--- src/rtl/flash_pkg.sv ---
// Shared constants for the configuration-flash SPI engine.
// State encoding, default FCK divider and byte width.
package flash_pkg;

  localparam int BYTE_W = 8;
  localparam int CLKDIV_DEFAULT = 2;

  typedef enum logic [1:0] {
    IDLE = 2'd0,
    LOW  = 2'd1,
    HIGH = 2'd2
  } state_t;

endpackage

--- src/rtl/flash_spi_shifter_if.sv ---
// Host/flash signal bundle for flash_spi_shifter.
// master = host side driving requests, slave = shifter.
interface flash_spi_shifter_if;
  import flash_pkg::*;

  logic              enable;
  logic              start;
  logic [BYTE_W-1:0] txdata;
  logic [BYTE_W-1:0] rxdata;
  logic              busy;
  logic              done;
  logic              si;
  logic              so;
  logic              fck;
  logic              fcs;

  modport master (
    output enable, start, txdata, si,
    input  rxdata, busy, done, so, fck, fcs
  );

  modport slave (
    input  enable, start, txdata, si,
    output rxdata, busy, done, so, fck, fcs
  );

endinterface

--- src/rtl/flash_spi_shifter.sv ---
// Byte-serial SPI mode-0 master for the configuration flash.
// Shifts TXDATA out MSB-first on SO/FCK, captures SI into RXDATA.
module flash_spi_shifter
  import flash_pkg::*;
#(
  parameter int CLKDIV = CLKDIV_DEFAULT
) (
  input  logic CLK,
  input  logic RESET,
  flash_spi_shifter_if.slave bus
);

  localparam int DW = $clog2(CLKDIV + 1);
  localparam logic [DW-1:0] DIV_LAST = DW'(CLKDIV - 1);

  state_t            state;
  logic [DW-1:0]     div;
  logic [2:0]        bit_cnt;
  logic [BYTE_W-1:0] sr;

  logic div_end;
  logic load;

  assign div_end = (div == DIV_LAST);
  assign load    = bus.start && bus.enable;

  always_ff @(posedge CLK) begin
    if (RESET) begin
      state      <= IDLE;
      div        <= '0;
      bit_cnt    <= '0;
      sr         <= '0;
      bus.fck    <= 1'b0;
      bus.so     <= 1'b0;
      bus.fcs    <= 1'b1;
      bus.busy   <= 1'b0;
      bus.done   <= 1'b0;
      bus.rxdata <= '0;
    end else begin
      bus.fcs  <= ~bus.enable;
      bus.done <= 1'b0;
      case (state)
        IDLE: begin
          bus.fck <= 1'b0;
          if (load) begin
            sr       <= bus.txdata;
            bus.so   <= bus.txdata[BYTE_W-1];
            bit_cnt  <= '0;
            div      <= '0;
            bus.busy <= 1'b1;
            state    <= LOW;
          end
        end
        LOW: begin
          if (!bus.enable) begin
            state    <= IDLE;
            div      <= '0;
            bus.fck  <= 1'b0;
            bus.busy <= 1'b0;
          end else if (div_end) begin
            div     <= '0;
            bus.fck <= 1'b1;
            sr      <= {sr[BYTE_W-2:0], bus.si};
            state   <= HIGH;
          end else begin
            div <= div + 1'b1;
          end
        end
        HIGH: begin
          if (!bus.enable) begin
            state    <= IDLE;
            div      <= '0;
            bus.fck  <= 1'b0;
            bus.busy <= 1'b0;
          end else if (div_end) begin
            div     <= '0;
            bus.fck <= 1'b0;
            if (bit_cnt == 3'd7) begin
              bus.rxdata <= sr;
              bus.done   <= 1'b1;
              // a start landing on the final edge chains the next byte
              if (bus.start) begin
                sr      <= bus.txdata;
                bus.so  <= bus.txdata[BYTE_W-1];
                bit_cnt <= '0;
                state   <= LOW;
              end else begin
                bus.busy <= 1'b0;
                state    <= IDLE;
              end
            end else begin
              bit_cnt <= bit_cnt + 3'd1;
              bus.so  <= sr[BYTE_W-1];
              state   <= LOW;
            end
          end else begin
            div <= div + 1'b1;
          end
        end
        default: begin
          state    <= IDLE;
          bus.fck  <= 1'b0;
          bus.busy <= 1'b0;
        end
      endcase
    end
  end

endmodule

--- src/flat_wrapper.sv ---
// flat-port wrapper written by rule: the top's interface ports become plain ports
module flash_spi_shifter_flat import flash_pkg::*;
#(
  parameter int CLKDIV = CLKDIV_DEFAULT
)
  (CLK, RESET, bus_enable, bus_start, bus_txdata, bus_si, bus_rxdata, bus_busy, bus_done, bus_so, bus_fck, bus_fcs);
  flash_spi_shifter_if bus_i ();
  input  logic CLK;
  input  logic RESET;
  input wire logic [$bits(bus_i.enable)-1:0] bus_enable;
  input wire logic [$bits(bus_i.start)-1:0] bus_start;
  input wire logic [$bits(bus_i.txdata)-1:0] bus_txdata;
  input wire logic [$bits(bus_i.si)-1:0] bus_si;
  output wire logic [$bits(bus_i.rxdata)-1:0] bus_rxdata;
  output wire logic [$bits(bus_i.busy)-1:0] bus_busy;
  output wire logic [$bits(bus_i.done)-1:0] bus_done;
  output wire logic [$bits(bus_i.so)-1:0] bus_so;
  output wire logic [$bits(bus_i.fck)-1:0] bus_fck;
  output wire logic [$bits(bus_i.fcs)-1:0] bus_fcs;
  assign bus_i.enable = bus_enable;
  assign bus_i.start = bus_start;
  assign bus_i.txdata = bus_txdata;
  assign bus_i.si = bus_si;
  assign bus_rxdata = bus_i.rxdata;
  assign bus_busy = bus_i.busy;
  assign bus_done = bus_i.done;
  assign bus_so = bus_i.so;
  assign bus_fck = bus_i.fck;
  assign bus_fcs = bus_i.fcs;
  flash_spi_shifter #(.CLKDIV(CLKDIV)) u_core (.CLK(CLK), .RESET(RESET), .bus(bus_i));
endmodule
--- config.mk ---
export PLATFORM = asap7
export DESIGN_NAME = flash_spi_shifter_flat
export DESIGN_NICKNAME = d
export VERILOG_FILES = /design/src/rtl/flash_pkg.sv /design/src/rtl/flash_spi_shifter_if.sv /design/src/rtl/flash_spi_shifter.sv /design/src/flat_wrapper.sv
export SDC_FILE = /design/constraint.sdc
export NUM_CORES = 1
export LEC_CHECK = 0
export ABC_AREA = 1
export BUFFER_PORTS_ARGS = -buffer_cell BUFx3_ASAP7_75t_R
export CORE_AREA = 1 1 8.1 9
export CORNER = BC
export CTS_CLUSTER_SIZE = 8
export DETAILED_ROUTE_END_ITERATION = 7
export DIE_AREA = 0 0 9.1 10
export MAX_ROUTING_LAYER = M5
export PLACE_DENSITY = 0.7
export REMOVE_ABC_BUFFERS = 1
export SETUP_SLACK_MARGIN = 2.0
export SYNTH_ARGS = -nofsm -noshare
export SYNTH_HDL_FRONTEND = slang
export SYNTH_SLANG_ARGS = --single-unit
--- constraint.sdc ---
# times in ps, capacitances in fF
create_clock -name CLK -period 230 [get_ports CLK]
set_input_delay 46 -clock CLK [delete_from_list [all_inputs] [get_ports CLK]]
set_output_delay 46 -clock CLK [all_outputs]
set_load 2 [all_outputs]
==> impl_results.md <==
* Cell Rows at 29
* Highest Clock Rate at 5.08 GHz
* Net Sw Power at 0.110 mW
* Worst slew margin at 65.0%
* Post-synthesis average cell area at roughly 0.13 um2
* Vias in the first global route at around 1600
* Via count at roughly 1600
* Combinational Power Share at around a fifth
* Pin count of the biggest net entering global routing at 18
* Post-DP HPWL at between 300 and 400 um
* Resize count post-CTS at 0
* Synthesis-to-layout area growth at 11.6%
* Critical path arrival at between 200 and 250 ps
* Total core area at roughly 55 um2
* Global route overflow at 0
* First-pass GRT wire length at 669 um
* Seq/Total Area, Yosys at 30.7%
* # fillers at around 320
* Reg2reg setup slack at 33 ps
* GP Congestion at 0.515
* Total track usage at roughly 7.6%
* Tcrit/Tclk final at 85.6%
* Status: finished, final reports clean
* Min-delay worst type: input port to flop
* CTS tree: built
* Chip Height at approximately 10 um
* FF-to-FF Start: u_core.state[0]
* Routed WL at 390 um
* Post-CTS Setup Inserts at 0
* Peak supply drop at between 3000 and 4000 uV
* Power Internal at roughly 0.23 mW
* CTS Buf Count at 3
* Cells on worst reg2reg path at 5
* Static leakage at 17.1 nW
* Initial DRC count at 6
* DRT Pass-1 Iters at 2
* Ys Warns at 1
* Multi-input logic area at about 15 um2
* Worst hold endpoint: u_core.bus.fcs
* Worst hold stages at 2
* Hold_sp: bus_enable
* Final min period at 197 ps
* Max Cap Viol at 0
* Max H-tree Level at 1
* Port Buffers at 25
* Crit start category: flop
* RSZ-0062 raised after global routing: false
* CP Max Fanout at 17
* Post-DRT Antenna Nets at 0
* CP Class: flop to flop
* Clock transition at the registers of the reported paths at about 36 ps
* Post-route cell area at between 20 and 30 um2
* Via density at about 5.5
* FF+latch count, synth at 28
* Mapped Cells at approximately 210
* Cell Area, Placed at slightly below 30 um2
* Boundary Pins at 26
* Register area at 8.16 um2
* Critical Path RT at approximately 260 ps
* Initial Util at between 40% and 50%
* Switching share of total power at 32.0%
* Final setup violation count at 0
* Worst-Skew Late Latency at between 30 and 40 ps
* Crit end category: flop
* Seq pwr share at 56.1%
* CTS Buffer Depth at 2
* Cell variety after synth at 20
* Nets@finish at approximately 250
* Diode count at 0
* DRC viols at 0
* Synthesized area at ~27 um2
* Wirelength per Cell at ~1.3 um
* Max Clock Skew at 3.82 ps
* Hold_buf cts at 0
* Final Hold Fails at 0
* Clock power share at 23.4%
* Sinks on Clock Net at 28
* Root buf cell: BUFx2
* Max Transition Viols Final at 0
* Die width at around 9 um
* Setup TNS at 0 ps
* Final Hold Slack at about 15 ps
* Ratio of cells with drive above 1 in the final layout at about 22%
* Worst slew pin tran at 112 ps
* PnR Total Power at approximately 0.35 mW
* Crit Reg-Reg Endpoint: u_core.bus.rxdata[4]
* DIE AREA at between 90 and 100 um2
* Pwr dens at 11600 nW/um2
==> power groups by stage <==
| stage | logic, mW | registers, mW | clock network [mW] |
|---|---|---|---|
| final | 0.0710 | 0.194 | 0.0808 |
| after global routing | 0.0746 | 0.194 | 0.0870 |
| after CTS | 0.0716 | 0.194 | 0.0828 |
| after detailed placement | 0.0714 | 0.201 | 0 |
| after global placement | 0.0713 | 0.201 | 0 |
| after floorplan | 0.0537 | 0.201 | 0 |
==> synthesized netlist by cell type <==
cell      number  area (um2)
BUFx6f         4       0.583
AND3x1         2       0.175
OAI21x1       33        3.85
NAND2x2        4       0.583
AND2x4         1       0.146
OA21x2         2       0.204
BUFx12f        2       0.525
INVx2          1      0.0583
BUFx2          2       0.146
OR4x1          1       0.102
INVx1         37        1.62
NOR3x1         1       0.160
INVx3          3       0.219
INVx8          1       0.146
NAND2x1       25        2.19
NOR2x1        12        1.05
DFFHQNx1      28        8.16
NAND3x1       17        2.73
AOI21x1       25        2.92
NOR2x2         7        1.02
==> cells by family (layout without fill, tap and decap cells) <==
| family | Yosys count | after routing | synth area share, % |
|---|---|---|---|
| and+or+nand+nor | 70 | 70 | 30.7 |
| AOI/OAI and AO/OA | 60 | 60 | 26.2 |
| buffers and inverters | 50 | 73 | 12.4 |
| DFF | 28 | 28 | 30.7 |
==> state kept, by name (all words and copies together) (netlist names) <==
name / cells
u_core.bit_cnt: 3
u_core.bus.busy: 1
u_core.bus.done: 1
u_core.bus.fck: 1
u_core.bus.fcs: 1
u_core.bus.rxdata: 8
u_core.bus.so: 1
u_core.div: 2
u_core.sr: 8
u_core.state: 2
==> final cells by class <==
cell class,instances,area share [%]
multi-input cells,130,51.0
flip-flops and latches,28,27.5
repair buffers,27,7.96
inverters,42,6.88
well taps,58,5.70
clock buffers,3,0.737
clock inverters,1,0.246
==> cell usage in the layout (no fill, tap or decap), drive strengths merged <==
| cell | count |
|---|---|
| NOR2 | 19 |
| OA21 | 2 |
| DFFHQN | 28 |
| NOR3 | 1 |
| INV | 43 |
| NAND3 | 17 |
| AOI21 | 25 |
| AND2 | 1 |
| OAI21 | 33 |
| BUF | 30 |
| AND3 | 2 |
| NAND2 | 29 |
| OR4 | 1 |
==> metal layers <==
metal  wire length (um)  vias to the layer above  GRT usage, %
M3                  183                       46          11.1
M5                   18                        0          2.59
M4                   19                       18          1.04
M7                    0                        -             -
M2                  168                      836          13.6
M6                    0                        0             -
M1                    -                      701             -
==> worst max path at each step <==
stage	from	to	cells past startpoint
global placement	u_core.state[0]	u_core.bus.so	7
CTS	u_core.state[0]	u_core.bus.rxdata[1]	5
global route	u_core.state[0]	u_core.bus.rxdata[4]	5
floorplan	u_core.state[1]	u_core.bus.so	6
detailed placement	u_core.state[0]	u_core.bus.so	7
finish	u_core.state[0]	u_core.bus.rxdata[4]	5
==> worst max-delay path, stage by stage (launching register included) <==
cell and delay [ps]:
DFFHQNx1 72, NAND2x1 29, NOR2x2 16, NAND2x2 37, OAI21x1 14, AOI21x1 12
==> per-stage QoR <==
step                cells  util [%]  worst slack, ps
floorplan             200         -             38.4
global placement      285      53.0             40.3
detailed placement    285      53.0             38.1
CTS                   289      53.6             34.3
global route          289      53.6             27.5
finish                289      53.6             33.0
No activity file was read; power rests on OpenSTA's default activity.
